===== src/rtl/mem_arbiter.sv =====
// Arbitrates the single-port synchronous memory between instruction fetch and
// load/store data, with data priority, a fetch anti-starvation counter and fetch flush.
module mem_arbiter #(
    parameter int ADDR_W     = 32,
    parameter int STARVE_MAX = 3
) (
    input  logic              clk,
    input  logic              rst,
    input  logic              if_req_valid,
    output logic              if_req_ready,
    input  logic [ADDR_W-1:0] if_req_addr,
    input  logic              if_flush,
    output logic              if_rsp_valid,
    output logic [31:0]       if_rsp_rdata,
    input  logic              d_req_valid,
    output logic              d_req_ready,
    input  logic [ADDR_W-1:0] d_req_addr,
    input  logic              d_req_we,
    input  logic [31:0]       d_req_wdata,
    input  logic [3:0]        d_req_wstrb,
    output logic              d_rsp_valid,
    output logic [31:0]       d_rsp_rdata,
    output logic              mem_en,
    output logic [3:0]        mem_we,
    output logic [ADDR_W-3:0] mem_addr,
    output logic [31:0]       mem_wdata,
    input  logic [31:0]       mem_rdata,
    output logic [3:0]        dbg_starve_cnt,
    output logic [1:0]        dbg_rsp_owner
);

    // Handshake: a request transfers in the cycle where valid && ready; the requester
    // holds addr/we/wdata/wstrb stable until then. Ready is a combinational function of
    // the valids, if_flush, the starvation count and rst only -- never of mem_rdata.
    // Responses arrive exactly one cycle after the transfer and cannot be stalled.

    typedef enum logic [1:0] {
        OWN_NONE = 2'd0,
        OWN_IF   = 2'd1,
        OWN_D    = 2'd2
    } owner_t;

    localparam logic [3:0] STARVE_LIM = 4'(STARVE_MAX);

    owner_t     rsp_owner, rsp_owner_next;
    logic [3:0] starve_cnt, starve_cnt_next;
    logic       fetch_ok;
    logic       grant_if;
    logic       grant_d;
    logic       unused_addr_lsbs;

    assign unused_addr_lsbs = ^{if_req_addr[1:0], d_req_addr[1:0]};

    always_ff @(posedge clk) begin
        if (rst) begin
            rsp_owner  <= OWN_NONE;
            starve_cnt <= 4'd0;
        end else begin
            rsp_owner  <= rsp_owner_next;
            starve_cnt <= starve_cnt_next;
        end
    end

    always_comb begin
        fetch_ok        = if_req_valid && !if_flush;
        grant_if        = 1'b0;
        grant_d         = 1'b0;
        rsp_owner_next  = OWN_NONE;
        starve_cnt_next = starve_cnt;

        if (!rst) begin
            if (fetch_ok && starve_cnt == STARVE_LIM) begin
                grant_if = 1'b1;
            end else if (d_req_valid) begin
                grant_d = 1'b1;
            end else if (fetch_ok) begin
                grant_if = 1'b1;
            end
        end

        if (grant_d) begin
            rsp_owner_next = OWN_D;
        end else if (grant_if) begin
            rsp_owner_next = OWN_IF;
        end

        // A flushed fetch is neither denied nor served, so the streak is frozen.
        if (!if_req_valid || grant_if) begin
            starve_cnt_next = 4'd0;
        end else if (fetch_ok && starve_cnt != STARVE_LIM) begin
            starve_cnt_next = starve_cnt + 4'd1;
        end
    end

    always_comb begin
        mem_en    = grant_if || grant_d;
        mem_we    = 4'b0000;
        mem_addr  = '0;
        mem_wdata = d_req_wdata;
        if (grant_d) begin
            mem_addr = d_req_addr[ADDR_W-1:2];
            if (d_req_we) begin
                mem_we = d_req_wstrb;
            end
        end else if (grant_if) begin
            mem_addr = if_req_addr[ADDR_W-1:2];
        end
    end

    // Responses are masked during reset so an in-flight read never leaks out.
    assign if_req_ready   = grant_if;
    assign d_req_ready    = grant_d;
    assign if_rsp_valid   = !rst && (rsp_owner == OWN_IF) && !if_flush;
    assign d_rsp_valid    = !rst && (rsp_owner == OWN_D);
    assign if_rsp_rdata   = mem_rdata;
    assign d_rsp_rdata    = mem_rdata;
    assign dbg_starve_cnt = starve_cnt;
    assign dbg_rsp_owner  = rsp_owner;

endmodule


===== config.mk =====
export PLATFORM = ihp-sg13g2
export DESIGN_NAME = mem_arbiter
export DESIGN_NICKNAME = d
export VERILOG_FILES = /design/src/rtl/mem_arbiter.sv
export SDC_FILE = /design/constraint.sdc
export NUM_CORES = 1
export LEC_CHECK = 0
export ABC_AREA = 1
export BUFFER_PORTS_ARGS = -buffer_cell sg13g2_buf_2
export CORE_AREA = 18 18 112 115
export CTS_CLUSTER_SIZE = 5
export DETAILED_ROUTE_END_ITERATION = 12
export DIE_AREA = 0 0 130 133
export GPL_ROUTABILITY_DRIVEN = 0
export GPL_TIMING_DRIVEN = 0
export PLACE_DENSITY = 0.84
export SLEW_MARGIN = 20
export SYNTH_ARGS = -nofsm -noshare
export SYNTH_HDL_FRONTEND = slang
export SYNTH_SLANG_ARGS = --single-unit
export TNS_END_PERCENT = 20

===== constraint.sdc =====
create_clock -name clk -period 1.05 [get_ports clk]
set_clock_uncertainty 0.15 [all_clocks]
set_input_delay 0.0525 -clock clk [delete_from_list [all_inputs] [get_ports clk]]
set_output_delay 0.0525 -clock clk [all_outputs]
set_load 0.01 [all_outputs]

===== ihp-sg13g2_excerpts/config.mk =====
# Some lines of ihp-sg13g2/config.mk
# The design's config.mk overrides what is set with ?=.
export DONT_USE_CELLS += \
sg13g2_lgcp_1 \
sg13g2_sighold \
sg13g2_slgcp_1 \
sg13g2_dfrbp_2
export MIN_ROUTING_LAYER    ?= Metal2
export MAX_ROUTING_LAYER    ?= Metal5

===== ihp-sg13g2_excerpts/tech.lef =====
# Some lines of ihp-sg13g2/lef/sg13g2_tech.lef
LAYER Metal2
  TYPE ROUTING ;
  DIRECTION VERTICAL ;
  PITCH 0.48 ;
  WIDTH 0.20 ;
END Metal2
LAYER Metal3
  TYPE ROUTING ;
  DIRECTION HORIZONTAL ;
  PITCH 0.42 ;
  WIDTH 0.20 ;
END Metal3
LAYER Metal4
  TYPE ROUTING ;
  DIRECTION VERTICAL ;
  PITCH 0.48 ;
  WIDTH 0.20 ;
END Metal4
LAYER Metal5
  TYPE ROUTING ;
  DIRECTION HORIZONTAL ;
  PITCH 0.42 ;
  WIDTH 0.20 ;
END Metal5
# Some lines of ihp-sg13g2/lef/sg13g2_stdcell.lef
SITE CoreSite
  CLASS CORE ;
  SIZE 0.48 BY 3.78 ;
END CoreSite

===== ihp-sg13g2_excerpts/setRC.tcl =====
# Some lines of ihp-sg13g2/setRC.tcl
# Resistance in kohm and capacitance in pF, per um of wire. Final timing uses extracted values instead.
set_layer_rc -layer Metal2 -resistance 2.53519E-03 -capacitance 1.69121E-04
set_layer_rc -layer Metal3 -resistance 1.54329E-03 -capacitance 1.82832E-04
set_layer_rc -layer Metal4 -resistance 6.31424E-04 -capacitance 1.66454E-04
set_layer_rc -layer Metal5 -resistance 6.84051E-04 -capacitance 8.57431E-05
set_wire_rc -signal -resistance 2.07259E-03 -capacitance 1.73072E-04
set_wire_rc -clock -resistance 2.48603E-03 -capacitance 1.44812E-04

===== ihp-sg13g2_excerpts/cells.lib =====
/* Excerpt of the cell library that the flow read, with its values unchanged. It holds, for a
   selection of cell families, the type with the most instances after synthesis of run 1. Some cells
   of the worst setup path after layout of run 1 are included. Some of that path's arcs have their
   delay table, with only the index points near the path's slews and loads. Further tables are
   examples, with their first few index points only. Everything else is left out. */
/* ihp-sg13g2/lib/sg13g2_stdcell_typ_1p20V_25C.lib */
library (sg13g2_stdcell_typ_1p20V_25C) {
  delay_model : table_lookup;
  capacitive_load_unit (1,pf);
  leakage_power_unit : "1pW";
  time_unit : "1ns";
  voltage_unit : "1V";
  input_threshold_pct_fall : 50;
  input_threshold_pct_rise : 50;
  nom_temperature : 25;
  nom_voltage : 1.2;
  output_threshold_pct_fall : 50;
  output_threshold_pct_rise : 50;
  slew_lower_threshold_pct_fall : 20;
  slew_lower_threshold_pct_rise : 20;
  slew_upper_threshold_pct_fall : 80;
  slew_upper_threshold_pct_rise : 80;
  operating_conditions (sg13g2_stdcell_typ_1p20V_25C) {
    process : 1;
    temperature : 25;
    voltage : 1.2;
  }
  power_lut_template (POWER_7x7ds1) {
    variable_1 : input_transition_time;
    variable_2 : total_output_net_capacitance;
  }
  lu_table_template (TIMING_DELAY_7x7ds1) {
    variable_1 : input_net_transition;
    variable_2 : total_output_net_capacitance;
  }
  cell (sg13g2_buf_1) {
    area : 7.2576;
    cell_leakage_power : 110.317;
    pin (X) {
      direction : "output";
      function : "A";
      internal_power () {
        related_pin : "A";
        rise_power (POWER_7x7ds1) {
          index_1 ("0.0186, 0.0966, 0.174");
          index_2 ("0.001, 0.0234");
          values ( \
            "0.00571442, 0.00612442", \
            "0.00544305, 0.00577911", \
            "0.00548104, 0.00572757" \
          );
        }
      }
    }
    pin (A) {
      direction : "input";
      capacitance : 0.00226339;
      rise_capacitance : 0.00229273;
      fall_capacitance : 0.00223405;
    }
  }
  cell (sg13g2_buf_2) {
    area : 9.072;
    pin (X) {
      direction : "output";
      function : "A";
      timing () {
        related_pin : "A";
        timing_sense : positive_unate;
        timing_type : combinational;
        cell_rise (TIMING_DELAY_7x7ds1) {
          index_1 ("0.0186, 0.0966, 0.174");
          index_2 ("0.001, 0.0468");
          values ( \
            "0.0560683, 0.126202", \
            "0.0935084, 0.164723", \
            "0.117733, 0.190429" \
          );
        }
      }
    }
    pin (A) {
      direction : "input";
      capacitance : 0.00261926;
      rise_capacitance : 0.002663;
      fall_capacitance : 0.00257552;
    }
  }
  cell (sg13g2_dfrbpq_2) {
    area : 50.8032;
    pin (Q) {
      direction : "output";
      function : "IQ";
      timing () {
        related_pin : "CLK";
        timing_sense : non_unate;
        timing_type : rising_edge;
        cell_fall (TIMING_DELAY_7x7ds1) {
          index_1 ("0.0186, 0.0966");
          index_2 ("0.001, 0.0468");
          values ( \
            "0.166796, 0.229169", \
            "0.204373, 0.266674" \
          );
        }
      }
    }
    pin (CLK) {
      direction : "input";
      capacitance : 0.00277906;
      rise_capacitance : 0.00297907;
      fall_capacitance : 0.00254571;
    }
    pin (D) {
      direction : "input";
      capacitance : 0.00142328;
      rise_capacitance : 0.00141333;
      fall_capacitance : 0.00143324;
    }
    pin (RESET_B) {
      direction : "input";
      capacitance : 0.00513072;
      rise_capacitance : 0.00514108;
      fall_capacitance : 0.00512209;
    }
    ff (IQ,IQN) {
      clear : "RESET_B'";
      clocked_on : "CLK";
      next_state : "D";
    }
  }
  cell (sg13g2_inv_1) {
    area : 5.4432;
    cell_leakage_power : 63.0032;
    pin (Y) {
      direction : "output";
      function : "!(A)";
    }
    pin (A) {
      direction : "input";
      capacitance : 0.00286745;
      rise_capacitance : 0.0029192;
      fall_capacitance : 0.00281571;
    }
  }
  cell (sg13g2_inv_2) {
    area : 7.2576;
    pin (Y) {
      direction : "output";
      function : "!(A)";
      timing () {
        related_pin : "A";
        timing_sense : negative_unate;
        timing_type : combinational;
        cell_fall (TIMING_DELAY_7x7ds1) {
          index_1 ("0.0186, 0.0966");
          index_2 ("0.001, 0.0468");
          values ( \
            "0.0173028, 0.0716669", \
            "0.0342181, 0.117249" \
          );
        }
      }
    }
    pin (A) {
      direction : "input";
      capacitance : 0.00567488;
      rise_capacitance : 0.0057764;
      fall_capacitance : 0.00557335;
    }
  }
  cell (sg13g2_nand2_2) {
    area : 10.8864;
    pin (Y) {
      direction : "output";
      function : "!(A*B)";
      timing () {
        related_pin : "A";
        timing_sense : negative_unate;
        timing_type : combinational;
        cell_fall (TIMING_DELAY_7x7ds1) {
          index_1 ("0.0186, 0.0966");
          index_2 ("0.001, 0.0468");
          values ( \
            "0.027759, 0.128487", \
            "0.0486642, 0.169885" \
          );
        }
      }
    }
    pin (A) {
      direction : "input";
      capacitance : 0.00559162;
      rise_capacitance : 0.00568422;
      fall_capacitance : 0.00549903;
    }
    pin (B) {
      direction : "input";
      capacitance : 0.00571313;
      rise_capacitance : 0.00595231;
      fall_capacitance : 0.00547395;
    }
  }
  cell (sg13g2_nand3_1) {
    area : 9.072;
    cell_leakage_power : 87.1848;
    pin (Y) {
      direction : "output";
      function : "!(A*B*C)";
      timing () {
        related_pin : "C";
        timing_sense : negative_unate;
        timing_type : combinational;
        cell_rise (TIMING_DELAY_7x7ds1) {
          index_1 ("0.0186, 0.0966");
          index_2 ("0.001, 0.0234");
          values ( \
            "0.0313866, 0.0958941", \
            "0.0617536, 0.139592" \
          );
        }
      }
      internal_power () {
        related_pin : "C";
        rise_power (POWER_7x7ds1) {
          index_1 ("0.0186, 0.0966, 0.174");
          index_2 ("0.001, 0.0234");
          values ( \
            "0.00232837, 0.00234017", \
            "0.00211818, 0.00223454", \
            "0.00217747, 0.0021787" \
          );
        }
      }
    }
    pin (A) {
      direction : "input";
      capacitance : 0.00287977;
      rise_capacitance : 0.00291574;
      fall_capacitance : 0.0028438;
    }
    pin (B) {
      direction : "input";
      capacitance : 0.00300949;
      rise_capacitance : 0.00311491;
      fall_capacitance : 0.00290407;
    }
    pin (C) {
      direction : "input";
      capacitance : 0.00297917;
      rise_capacitance : 0.00310025;
      fall_capacitance : 0.00285809;
    }
  }
  cell (sg13g2_nor3_1) {
    area : 9.072;
    pin (Y) {
      direction : "output";
      function : "!(A+B+C)";
      timing () {
        related_pin : "C";
        timing_sense : negative_unate;
        timing_type : combinational;
        cell_rise (TIMING_DELAY_7x7ds1) {
          index_1 ("0.0186, 0.0966, 0.174, 0.3294");
          index_2 ("0.001, 0.0234");
          values ( \
            "0.05497, 0.255903", \
            "0.079928, 0.28532", \
            "0.0963977, 0.315647", \
            "0.11943, 0.375461" \
          );
        }
      }
    }
    pin (A) {
      direction : "input";
      capacitance : 0.00301098;
      rise_capacitance : 0.00297013;
      fall_capacitance : 0.00305182;
    }
    pin (B) {
      direction : "input";
      capacitance : 0.00302226;
      rise_capacitance : 0.00301265;
      fall_capacitance : 0.00303188;
    }
    pin (C) {
      direction : "input";
      capacitance : 0.00289876;
      rise_capacitance : 0.00297618;
      fall_capacitance : 0.00282134;
    }
  }
}

---- After elaboration in Yosys (flattened, before gate mapping) ----
Cells that the tools add are included.
storage, ports and cells
  logic and storage cells ................. 34
  flip-flop bits (word level) ............. 6
operators by class
  eq/ne operators ......................... 4
  reductions and logical operators ........ 13
  add/subtract/negate cells ............... 1
  mux-type cells .......................... 13
operator list
  cell                                                  number
  2-to-1 mux 30 bit                                     2
  2-to-1 mux 1 bit                                      8
  2-to-1 mux 4 bit                                      2
  logical AND 1 bit                                     6
  adder 4 x 1 -> 4 bit (second input constant)          1
  equality test 4 x 2 -> 1 bit (second input constant)  1
  != test 4 x 2 -> 1 bit (second input constant)        1
  OR reduction 2 bit                                    2
  logical NOT 1 bit                                     3
  equality test 2 x 1 -> 1 bit (second input constant)  1
  equality test 2 bit (second input constant)           1
  logical OR 1 bit                                      2
  2-to-1 mux 2 bit                                      1

---- Longest topological paths before layout ----
Gate-level depths: netlist of run 1.
  depth in word-level cells ............... 8
  gate-level depth with buffers ........... 7
  mapped depth without buffers ............ 7

---- Least setup slack after synthesis of run 1 ----
Ideal clock, no wire load.
  path type ............................... flip-flop to output port
  from .................................... register starve_cnt[1] (netlist: dbg_starve_cnt[1])
  to ...................................... output port mem_addr[0]
  data required time ...................... 0.847 ns
  arrival time ............................ 0.680 ns
  cell stages (with the launch flop) ...... 8
  path buffers ............................ 2
  slack ................................... 0.167 ns
  path through ............................ dfrbpq_1 -> nand2_2 -> inv_2 -> nand3_1 -> buf_4 -> buf_8 -> nand3_1 -> nand2_1
between the ends
  cells in the longest elaborated chain, start to end .. 6
RTL lines
  what                            line  source
  from (decl)                     46    logic [3:0] starve_cnt, starve_cnt_next;
  from (signal assigned)          60    starve_cnt <= starve_cnt_next;
  equality test 4 x 2 -> 1 bit *  72    if (fetch_ok && starve_cnt == STARVE_LIM) begin
  logical AND 1 bit *             72
  2-to-1 mux 1 bit                72
  2-to-1 mux 1 bit                71    if (!rst) begin
  2-to-1 mux 30 bit               105   end else if (grant_if) begin
  2-to-1 mux 30 bit *             100   if (grant_d) begin
  to (decl)                       25    output logic [ADDR_W-3:0] mem_addr,
Mark *: on every way between the ends. The rest lies on a longest branch, timed or not.

---- Worst setup path after layout of run 1 ----
  from .................................... register starve_cnt[0] (netlist: dbg_starve_cnt[0])
  to ...................................... output port mem_we[2]
between the ends
  cells in the longest elaborated chain, start to end .. 5
RTL lines
  what                          line  source
  equality test 4 x 2 -> 1 bit  72
  logical AND 1 bit             72
  2-to-1 mux 1 bit              72
  2-to-1 mux 1 bit              71
  2-to-1 mux 4 bit              100
  to (decl)                     24    output logic [3:0] mem_we,
No other way between the ends.

---- Cells and area after synthesis of run 1, for the excerpt's cell types ----
instances and area
  cell type                      number  area (sq um)
  buf_1                          96      696.7
  nand3_1                        62      562.5
  inv_1                          13      70.8
  nand2_2                        7       76.2
  nor3_1                         6       54.4
  buf_2                          3       27.2
  inv_2                          2       14.5
  types not in the excerpt (13)  68      905.4
  total                          257     2,407.7

---- Worst setup path after layout of run 1, arc by arc ----
Loads are pin plus wire capacitance. Wire resistance can move a delay away from a plain table lookup.
launch
  path type ............................... flip-flop to output port
  clock arrival at the launching flip-flop .. 0.1593 ns
arcs
  cell type  pins      transitions   input wire delay (ns)  input transition (ns)  fanout  load capacitance (pF)  cell delay (ns)
  dfrbpq_2   CLK to Q  rise to fall  0.0000                 0.0320                 2       0.0147                 0.1917
  nand2_2    A to Y    fall to rise  0.0003                 0.0355                 2       0.0103                 0.0389
  inv_2      A to Y    rise to fall  0.0001                 0.0356                 3       0.0129                 0.0367
  nand3_1    C to Y    fall to rise  0.0001                 0.0277                 1       0.0047                 0.0457
  buf_4      A to X    rise to rise  0.0000                 0.0404                 4       0.0358                 0.1109
  buf_2      A to X    rise to rise  0.0002                 0.0512                 1       0.0065                 0.0801
  nand2_2    A to Y    rise to fall  0.0000                 0.0263                 7       0.0344                 0.1042
  nor3_1     C to Y    fall to rise  0.0007                 0.1212                 1       0.0042                 0.1147
  buf_2      A to X    rise to rise  0.0000                 0.1038                 1       0.0136                 0.1154
end of the path
  arrival time ............................ 0.9994 ns
  data required time ...................... 0.8475 ns
  slack ................................... -0.1518 ns

==> flow_metrics.py, run 1 <==
metrics = {
    "timing": {
        "final_max_slew_viol_count": 0,
        "worst_slack_ns": -0.152,
        "setup_tns_ns": -4.91,
        "slew_headroom": 0.933,
        "drv_fanout": 0,
        "finalSetupViolCount": 38,
        "fin_crit_sh": 1.14,
        "rsz0062_at_grt": "yes",
        "period_minus_slack_ns": 1.20,
        "clock.fmax_mhz": 832,
        "hold_viol": 0,
        "worst_pin_slew_ns": 0.168,
    },
    "global_route": {
        "grt_pass1_vias": 2256,
        "grt_max_degree": 9,
        "track_usage": 0.0923,
        "grt_overflow": 0,
        "grt_pass1_wl_um": 17500,
        "antenna_found_initial": 0,
    },
    "die": {
        "num_rows": 25,
        "dieHeight_um": 133,
        "initial_core_util": 0.272,
        "tap_cells": 0,
        "io-pin-count": 279,
        "die_x_um": 130,
        "die-area_um2": 17300,
        "coreArea_um2": 8850,
    },
    "power": {
        "p_per_area_nw_per_um2": 214,
        "p_leak_nw": 285,
        "vdd_drop_max_mv": 4.03,
    },
    "clock_network": {
        "cts_buffer_depth": 2,
        "clkTransAtPathRegs_ns": 0.03,
        "cts_made_buffers": 3,
        "cts_tree": "done",
        "insertion_delay_ns": 0.16,
        "htreeDepth": 1,
        "clockRootBuffer": "buf_4",
        "cts_sinks": 6,
        "holdBufCountCts": 0,
    },
    "logic_synthesis": {
        "netlist_area_um2": 2410,
        "synth_commonest_cells": "buf_1, nand3_1, nand2_1",
        "synthTopCellsByArea": "buf_1, nand3_1, dfrbpq_1",
        "synth_seq_area_share": 0.122,
        "synth-warning-count": 1,
        "ys_ff_latch": 6,
        "synth-main-ff-cell": "dfrbpq_1",
        "netlist_instances": 257,
        "ys_types": 20,
        "synth_top_area_share": 0.289,
        "yosysMostFrequentCell": "buf_1",
        "avgSynthCellArea_um2": 9.37,
        "synth_top_area_cell": "buf_1",
    },
    "worst_hold_path": {
        "hold_class": "in -> reg",
    },
    "placed_design": {
        "hpwl_um": 11200,
        "portBuffers": 210,
    },
    "run_status": {
        "status": "finished, violations left",
        "failed_checks": "negative setup slack",
    },
    "detailed_routing": {
        "dr.pass1.iters": 4,
        "drt-initial-drc-count": 96,
        "num_vias": 2214,
        "post-route-drc-count": 0,
        "wl_um": 12500,
        "routedWlPerCell_um": 24.7,
        "antenna_left": 0,
        "routed_via_density": 4.38,
    },
    "setup_path": {
        "cp_max_fo": 7,
        "crit_chain": "nand2_2, inv_2, nand3_1, buf_4, buf_2, nand2_2, nor3_1, buf_2",
        "reg2reg_slack_ns": -0.10,
        "worst_setup_path_start_kind": "register",
        "cp_slowest_stage_delay_ns": 0.19,
        "cp.arrival_ns": 1.00,
        "critPathRequiredTime_ns": 0.85,
        "crit_type": "reg -> out",
        "crit_path_end_kind": "output port",
        "critPathSlowestCell": "dfrbpq_2",
        "path_buf_inv": 4,
        "crit_family": "buffers and inverters",
    },
    "job": {
        "cap_violations": 0,
    },
    "cells_and_area": {
        "syn_to_final_growth_pct": 102,
        "nets": 646,
        "diodes": 0,
        "final_core_util": 0.550,
        "drive_gt1_frac": 0.518,
    },
}
[what timing repair did]
action / in CTS / in global routing
endpoints found under the setup margin: 37 / 39
setup buffers: 17 / 2
pin swaps: 30 / 11
resized for setup: 27 / 10
[power breakdown]
part / internal, mW / switching [mW]
logic: 0.310 / 0.254
registers: 0.315 / 0.00182
clock network: 0.104 / 0.0545
total: 0.729 / 0.310
[final cells by class]
cell class | count | area, µm²
fillers | 555 | 3980
repair buffers | 241 | 2320
multi-input cells | 125 | 1110
plain buffers | 109 | 953
flip-flops and latches | 6 | 301
inverters | 16 | 98.0
clock buffers | 3 | 43.5
tie cells | 6 | 43.5
[worst reg2reg max path: stages (launching register included)]
cell and delay (ns):
dfrbpq_2 0.20, nand2_2 0.06, buf_1 0.07, buf_1 0.06, buf_1 0.07, buf_1 0.07, buf_2 0.08, nor2_2 0.05
nand2_2 0.06, xnor2_1 0.11, nor2_1 0.06
[cells by family after synthesis]
group,share of synthesized area
flops,0.122
simple gates,0.438
xor+xnor,0.00603
other cells,0.00301
compound gates,0.00754
buf+inv,0.424
[final timing paths]
kind              cells after the start              start                 to
setup / recovery                      8  dbg_starve_cnt[0]          mem_we[2]
hold / removal                        5       if_req_valid  dbg_starve_cnt[1]
setup reg to reg                     10  dbg_starve_cnt[0]  dbg_starve_cnt[3]
hold reg to reg                       3  dbg_starve_cnt[3]  dbg_starve_cnt[3]
[layout by cell type, fill, tap and decap left out, types with 3 or more instances in the layout]
cell	count
buf_1	114
buf_16	3
buf_2	216
buf_4	9
buf_8	11
dfrbpq_2	4
inv_1	12
inv_2	3
nand2_1	34
nand2_2	8
nand3_1	62
nor2_1	5
nor2_2	4
nor3_1	4
tiehi	6
[flip-flops by register name, summed over array words and instances (netlist names)]
signal          flops
dbg_rsp_owner       2
dbg_starve_cnt      4
[layer usage]
metal,global-route usage,wire (µm),share of wire
Metal2,0.231,6680,0.53
Metal3,0.149,5650,0.45
Metal4,0.00111,160,0.013
Metal5,0,0,0
[per-stage QoR]
| stage | cells | total power [mW] | hold WS (ns) | setup slack, ns | instance area, µm² |
|---|---|---|---|---|---|
| floorplan | 262 | 0.550 | -0.00625 | 0.167 | 2440 |
| global placement | 472 | 0.843 | 0.0789 | 0.0510 | 4350 |
| detailed placement | 484 | 0.863 | 0.0794 | -0.121 | 4440 |
| CTS | 504 | 1.04 | 0.00398 | -0.147 | 4800 |
| global route | 506 | 1.10 | 0.00634 | -0.228 | 4860 |
| finish | 506 | 1.04 | 0.00355 | -0.152 | 4860 |
Power figures use the tool's default switching activity.
==> run 2: changes to the inputs <==
Settings changed: CORE_AREA 18 18 112 115 to 18 18 102 126, DIE_AREA 0 0 130 133 to 0 0 120 144, SKIP_CTS_REPAIR_TIMING set to 1.
==> run 2 against run 1 <==
The run still ends with negative setup slack unresolved. Critical path depth grew 1. Register-to-register slack gained 0.16 ns. Count of clock-buffer cells in the layout is the same. Flip-flop and latch count is the same. Via count shrank 1.9%. Core utilization is essentially flat. Total power grew 1.1%. Clock power is essentially flat. Die area is essentially flat. First-iteration DRC count grew 10%. Fmax shrank 2.7%. Critical endpoint is now mem_addr[0]. Largest power group unchanged.
==> flow_metrics.py, run 2 (synthesis results as in run 1) <==
metrics = {
    "timing": {
        "clock.fmax_mhz": 810,
        "slew_headroom": 0.931,
        "period_minus_slack_ns": 1.24,
        "finalSetupViolCount": 37,
        "fin_crit_sh": 1.18,
        "drv_fanout": 0,
        "setup_tns_ns": -5.77,
        "worst_pin_slew_ns": 0.173,
        "final_max_slew_viol_count": 0,
        "rsz0062_at_grt": "yes",
        "hold_viol": 0,
        "worst_slack_ns": -0.185,
    },
    "die": {
        "num_rows": 28,
        "tap_cells": 0,
        "die_x_um": 120,
        "io-pin-count": 279,
        "die-area_um2": 17300,
        "dieHeight_um": 144,
        "coreArea_um2": 8840,
        "initial_core_util": 0.272,
    },
    "placed_design": {
        "portBuffers": 210,
        "dp_slack_ns": -0.110,
        "hpwl_um": 11200,
    },
    "setup_path": {
        "worst_setup_path_start_kind": "register",
        "critPathSlowestCell": "dfrbpq_2",
        "crit_path_end_kind": "output port",
        "crit_type": "reg -> out",
        "cp.arrival_ns": 1.03,
        "critPathRequiredTime_ns": 0.85,
        "path_buf_inv": 4,
        "crit_top_cell": "nand2_2",
        "crit_chain": "nand2_2, inv_2, nand2_2, nand2_2, buf_8, buf_16, nand3_1, nand2_1, buf_2",
        "cp_max_fo": 8,
        "cp_slowest_stage_delay_ns": 0.20,
        "crit_family": "simple AND/OR/NAND/NOR gates",
    },
    "worst_hold_path": {
        "hold_class": "in -> reg",
    },
    "clock_network": {
        "clkTransAtPathRegs_ns": 0.03,
        "cts_made_buffers": 3,
        "cts_sinks": 6,
        "htreeDepth": 1,
        "cts_buffer_depth": 2,
        "insertion_delay_ns": 0.16,
        "cts_tree": "done",
        "clockRootBuffer": "buf_4",
    },
    "power": {
        "p_leak_nw": 286,
        "p_total_mw": 1.05,
        "vdd_drop_max_mv": 5.39,
        "p_per_area_nw_per_um2": 216,
    },
    "job": {
        "cap_violations": 0,
    },
    "detailed_routing": {
        "num_vias": 2173,
        "drt-initial-drc-count": 106,
        "wl_um": 12400,
        "routedWlPerCell_um": 24.9,
        "antenna_left": 0,
        "dr.pass1.iters": 4,
        "post-route-drc-count": 0,
        "routed_via_density": 4.35,
    },
    "cells_and_area": {
        "drive_gt1_frac": 0.511,
        "largest_reg_flops": 4,
        "final_core_util": 0.550,
        "fillers": 556,
        "mostFrequentLayoutCells": "buf_2, buf_1, nand3_1, nand2_1, inv_1",
        "final_common_cell": "buf_2",
        "nets": 639,
        "syn_to_final_growth_pct": 102,
        "diodes": 0,
    },
    "global_route": {
        "track_usage": 0.0891,
        "grt_pass1_wl_um": 16900,
        "antenna_found_initial": 0,
        "grt_pass1_vias": 2179,
        "grt_overflow": 0,
        "grt_max_degree": 9,
    },
    "run_status": {
        "failed_checks": "negative setup slack",
        "status": "finished, violations left",
    },
}
## run 2: changes by cell type in the layout (fill, tap and decap cells not counted)
cell | before | now
buf_16 | 3 | 5
buf_2 | 216 | 212
inv_1 | 12 | 13
buf_4 | 9 | 7
nor2_1 | 5 | 6
nand2_1 | 34 | 35
inv_2 | 3 | 2
nor2_2 | 4 | 3
nand2_2 | 8 | 7
buf_1 | 114 | 111
## run 2: final timing paths
check,startpoint,endpoint,slack [ns],cells after the start
min reg2reg,dbg_starve_cnt[1],dbg_starve_cnt[1],0.23,2
max reg2reg,dbg_starve_cnt[0],dbg_starve_cnt[2],0.06,7
max,dbg_starve_cnt[0],mem_addr[0],-0.19,9
min,if_req_valid,dbg_starve_cnt[0],0.03,5
## run 2: final cells by class
type | instances | area, µm² | area share
repair buffers | 234 | 2310 | 0.475
multi-input cells | 125 | 1100 | 0.227
plain buffers | 109 | 967 | 0.199
flip-flops and latches | 6 | 301 | 0.0620
inverters | 16 | 96.2 | 0.0198
clock buffers | 3 | 43.5 | 0.00896
tie cells | 6 | 43.5 | 0.00896
## run 2: power breakdown
| group | total [mW] | internal (mW) | switching (mW) |
|---|---|---|---|
| logic | 0.575 | 0.321 | 0.254 |
| clock network | 0.159 | 0.104 | 0.0549 |
| registers | 0.317 | 0.315 | 0.00182 |
| total | 1.05 | 0.740 | 0.311 |
## run 2: routing by layer
layer | vias up | wire length [µm] | GRT usage
Metal4 | 0 | 111 | 0
Metal1 | 1203 | - | -
Metal3 | 28 | 6120 | 0.150
Metal5 | - | 0 | 0
Metal2 | 942 | 6210 | 0.212
## run 2: worst min-delay path: stages
cell     delay [ns]
buf_2          0.08
inv_4          0.03
nor2_1         0.05
nand2_2        0.06
nor2b_1        0.04
## run 2: stage by stage
step / cells / hold WS (ns) / cell area, µm²
2_1_floorplan: 262 / -0.00625 / 2440
3_5_place_dp: 484 / 0.0789 / 4440
4_1_cts: 487 / 0.0239 / 4480
3_3_place_gp: 472 / 0.0788 / 4350
6_report: 499 / 0.0266 / 4860
5_1_grt: 499 / 0.0462 / 4860
==> run 3: changes to the inputs <==
Settings changed: CELL_PAD_IN_SITES_DETAIL_PLACEMENT set to 0, CELL_PAD_IN_SITES_GLOBAL_PLACEMENT set to 1, CORE_AREA 18 18 102 126 to 18 18 129 160, DIE_AREA 0 0 120 144 to 0 0 147 178, PLACE_DENSITY 0.84 to 0.85, RECOVER_POWER set to 25, SKIP_CTS_REPAIR_TIMING 1 to not set.
==> run 3 against run 2 <==
The run still ends with negative setup slack unresolved. Routed wire length up 5.1%. Flip-flop and latch count unchanged. Global-route usage down 2.7 points. Core utilization down 23 points. Final area up 1.8%. Critical path type unchanged. Critical endpoint is now mem_we[0].
==> flow_metrics.py, run 3 (synthesis results as in run 1) <==
metrics = {
    "run_status": {
        "status": "finished, violations left",
        "failed_checks": "negative setup slack",
    },
    "die": {
        "coreArea_um2": 15400,
        "tap_cells": 0,
        "io-pin-count": 279,
        "die_x_um": 147,
        "die-area_um2": 26200,
        "dieHeight_um": 178,
        "initial_core_util": 0.156,
        "num_rows": 37,
    },
    "cells_and_area": {
        "mostFrequentLayoutCells": "buf_2, buf_1, nand3_1, nand2_1, buf_8",
        "largest_reg_flops": 4,
        "diodes": 0,
        "syn_to_final_growth_pct": 105,
        "nets": 646,
        "fillers": 1129,
        "final_common_cell": "buf_2",
        "drive_gt1_frac": 0.455,
    },
    "global_route": {
        "track_usage": 0.0624,
        "antenna_found_initial": 0,
        "grt_overflow": 0,
        "grt_max_degree": 9,
        "grt_pass1_wl_um": 18000,
        "grt_pass1_vias": 2274,
    },
    "clock_network": {
        "insertion_delay_ns": 0.12,
        "cts_made_buffers": 3,
        "clkTransAtPathRegs_ns": 0.02,
        "cts_sinks": 6,
        "htreeDepth": 1,
        "cts_tree": "done",
        "holdBufCountCts": 0,
        "clockRootBuffer": "buf_8",
        "cts_buffer_depth": 2,
    },
    "timing": {
        "rsz0062_at_grt": "yes",
        "period_minus_slack_ns": 1.16,
        "finalSetupViolCount": 37,
        "drv_fanout": 0,
        "slew_headroom": 0.920,
        "setup_tns_ns": -3.40,
        "hold_viol": 0,
        "worst_slack_ns": -0.112,
        "fin_crit_sh": 1.11,
        "final_max_slew_viol_count": 0,
        "worst_pin_slew_ns": 0.200,
        "clock.fmax_mhz": 861,
    },
    "detailed_routing": {
        "routedWlPerCell_um": 25.8,
        "wl_um": 13100,
        "routed_via_density": 4.30,
        "num_vias": 2174,
        "dr.pass1.iters": 4,
        "drt-initial-drc-count": 82,
        "antenna_left": 0,
        "post-route-drc-count": 0,
    },
    "power": {
        "vdd_drop_max_mv": 6.90,
        "clkPwrFrac": 0.236,
        "power.internal_mw": 0.846,
        "switchingPower_mw": 0.326,
        "switching_share": 0.278,
        "p_leak_nw": 682,
        "p_total_mw": 1.17,
        "comb_power_share": 0.493,
        "seq_power_share": 0.271,
        "p_per_area_nw_per_um2": 237,
    },
    "setup_path": {
        "worst_setup_path_start_kind": "register",
        "crit_path_end_kind": "output port",
        "reg2reg_slack_ns": 0.07,
        "cp.arrival_ns": 0.96,
        "crit_type": "reg -> out",
        "critPathRequiredTime_ns": 0.85,
        "crit_top_cell": "nand2_2",
        "reg2reg_depth": 8,
        "crit_chain": "nand2_2, inv_2, nand3_1, buf_4, buf_1, nand2_2, nor3_1, buf_2",
        "critPathSlowestCell": "dfrbpq_2",
        "cp_max_fo": 7,
        "rr_startpoint": "dbg_starve_cnt[1]",
        "cp_slowest_stage_delay_ns": 0.18,
        "r2r-end": "dbg_starve_cnt[2]",
    },
    "worst_hold_path": {
        "hold_class": "in -> reg",
        "timing.hold.worst_path_depth": 5,
        "whs_endpoint": "dbg_starve_cnt[0]",
        "min-delay-start": "if_req_valid",
    },
    "placed_design": {
        "portBuffers": 210,
        "hpwl_um": 12000,
    },
    "job": {
        "cap_violations": 0,
    },
}
run 3: cell count changes in the layout (fill, tap and decap cells not counted):
cell / delta
buf_1: +31
buf_2: -28
buf_4: -3
buf_8: +7
nor3_1: +1
nor3_2: -1
run 3: metal layers:
layer | vias up | wire, µm | track usage
Metal5 | - | 0 | 0
Metal4 | 2 | 94 | 0.00107
Metal3 | 18 | 6130 | 0.104
Metal2 | 936 | 6850 | 0.150
Metal1 | 1218 | - | -
run 3: cell type report:
class | count | area (µm²) | share of cell area
Sequential cell | 6 | 301 | 0.0609
Clock buffer | 3 | 70.8 | 0.0143
Timing Repair Buffer | 241 | 2370 | 0.480
Buffer | 109 | 967 | 0.196
Inverter | 16 | 96.2 | 0.0194
Multi-Input combinational cell | 125 | 1090 | 0.221
Tie cell | 6 | 43.5 | 0.00881
run 3: power by group through the flow:
stage	Combinational [mW]	Sequential (mW)	Clock [mW]
after floorplan	0.230	0.320	0
after global placement	0.532	0.319	0
after detailed placement	0.550	0.319	0
after CTS	0.591	0.317	0.281
after global routing	0.628	0.318	0.293
final	0.578	0.318	0.277
run 3: worst max path at each step:
stage                 startpoint            to  slack [ns]
6_report       dbg_starve_cnt[1]     mem_we[0]       -0.11
5_1_grt        dbg_starve_cnt[0]   mem_addr[1]       -0.21
4_1_cts        dbg_starve_cnt[0]   mem_addr[1]       -0.12
3_5_place_dp   dbg_starve_cnt[0]   mem_addr[2]       -0.16
3_3_place_gp   dbg_starve_cnt[0]  mem_addr[26]        0.03
2_1_floorplan  dbg_starve_cnt[1]   mem_addr[0]        0.17
run 3: what timing repair did:
action                     CTS  global route
gates resized for setup     34             4
setup buffers               13             6
pin swaps                   31            10
setup endpoints to repair   35            41
run 3: critical path, delay by kind of cell, from the launching register on:
| family | cells | cell delay [ns] |
|---|---|---|
| buffers and inverters | 4 | 0.35 |
| DFF | 1 | 0.18 |
| and+or+nand+nor | 4 | 0.30 |
run 3: per-stage QoR:
stage / hold WS, ns / cell area, µm² / worst slack, ns / util / std cells
after floorplan: -0.00625 / 2440 / 0.167 / - / 262
after global placement: 0.0792 / 4350 / 0.0258 / 0.282 / 472
after detailed placement: 0.0792 / 4440 / -0.163 / 0.287 / 484
after CTS: 0.0387 / 4900 / -0.123 / 0.317 / 500
after global routing: 0.0460 / 4940 / -0.215 / 0.320 / 506
final: 0.0390 / 4940 / -0.112 / 0.320 / 506
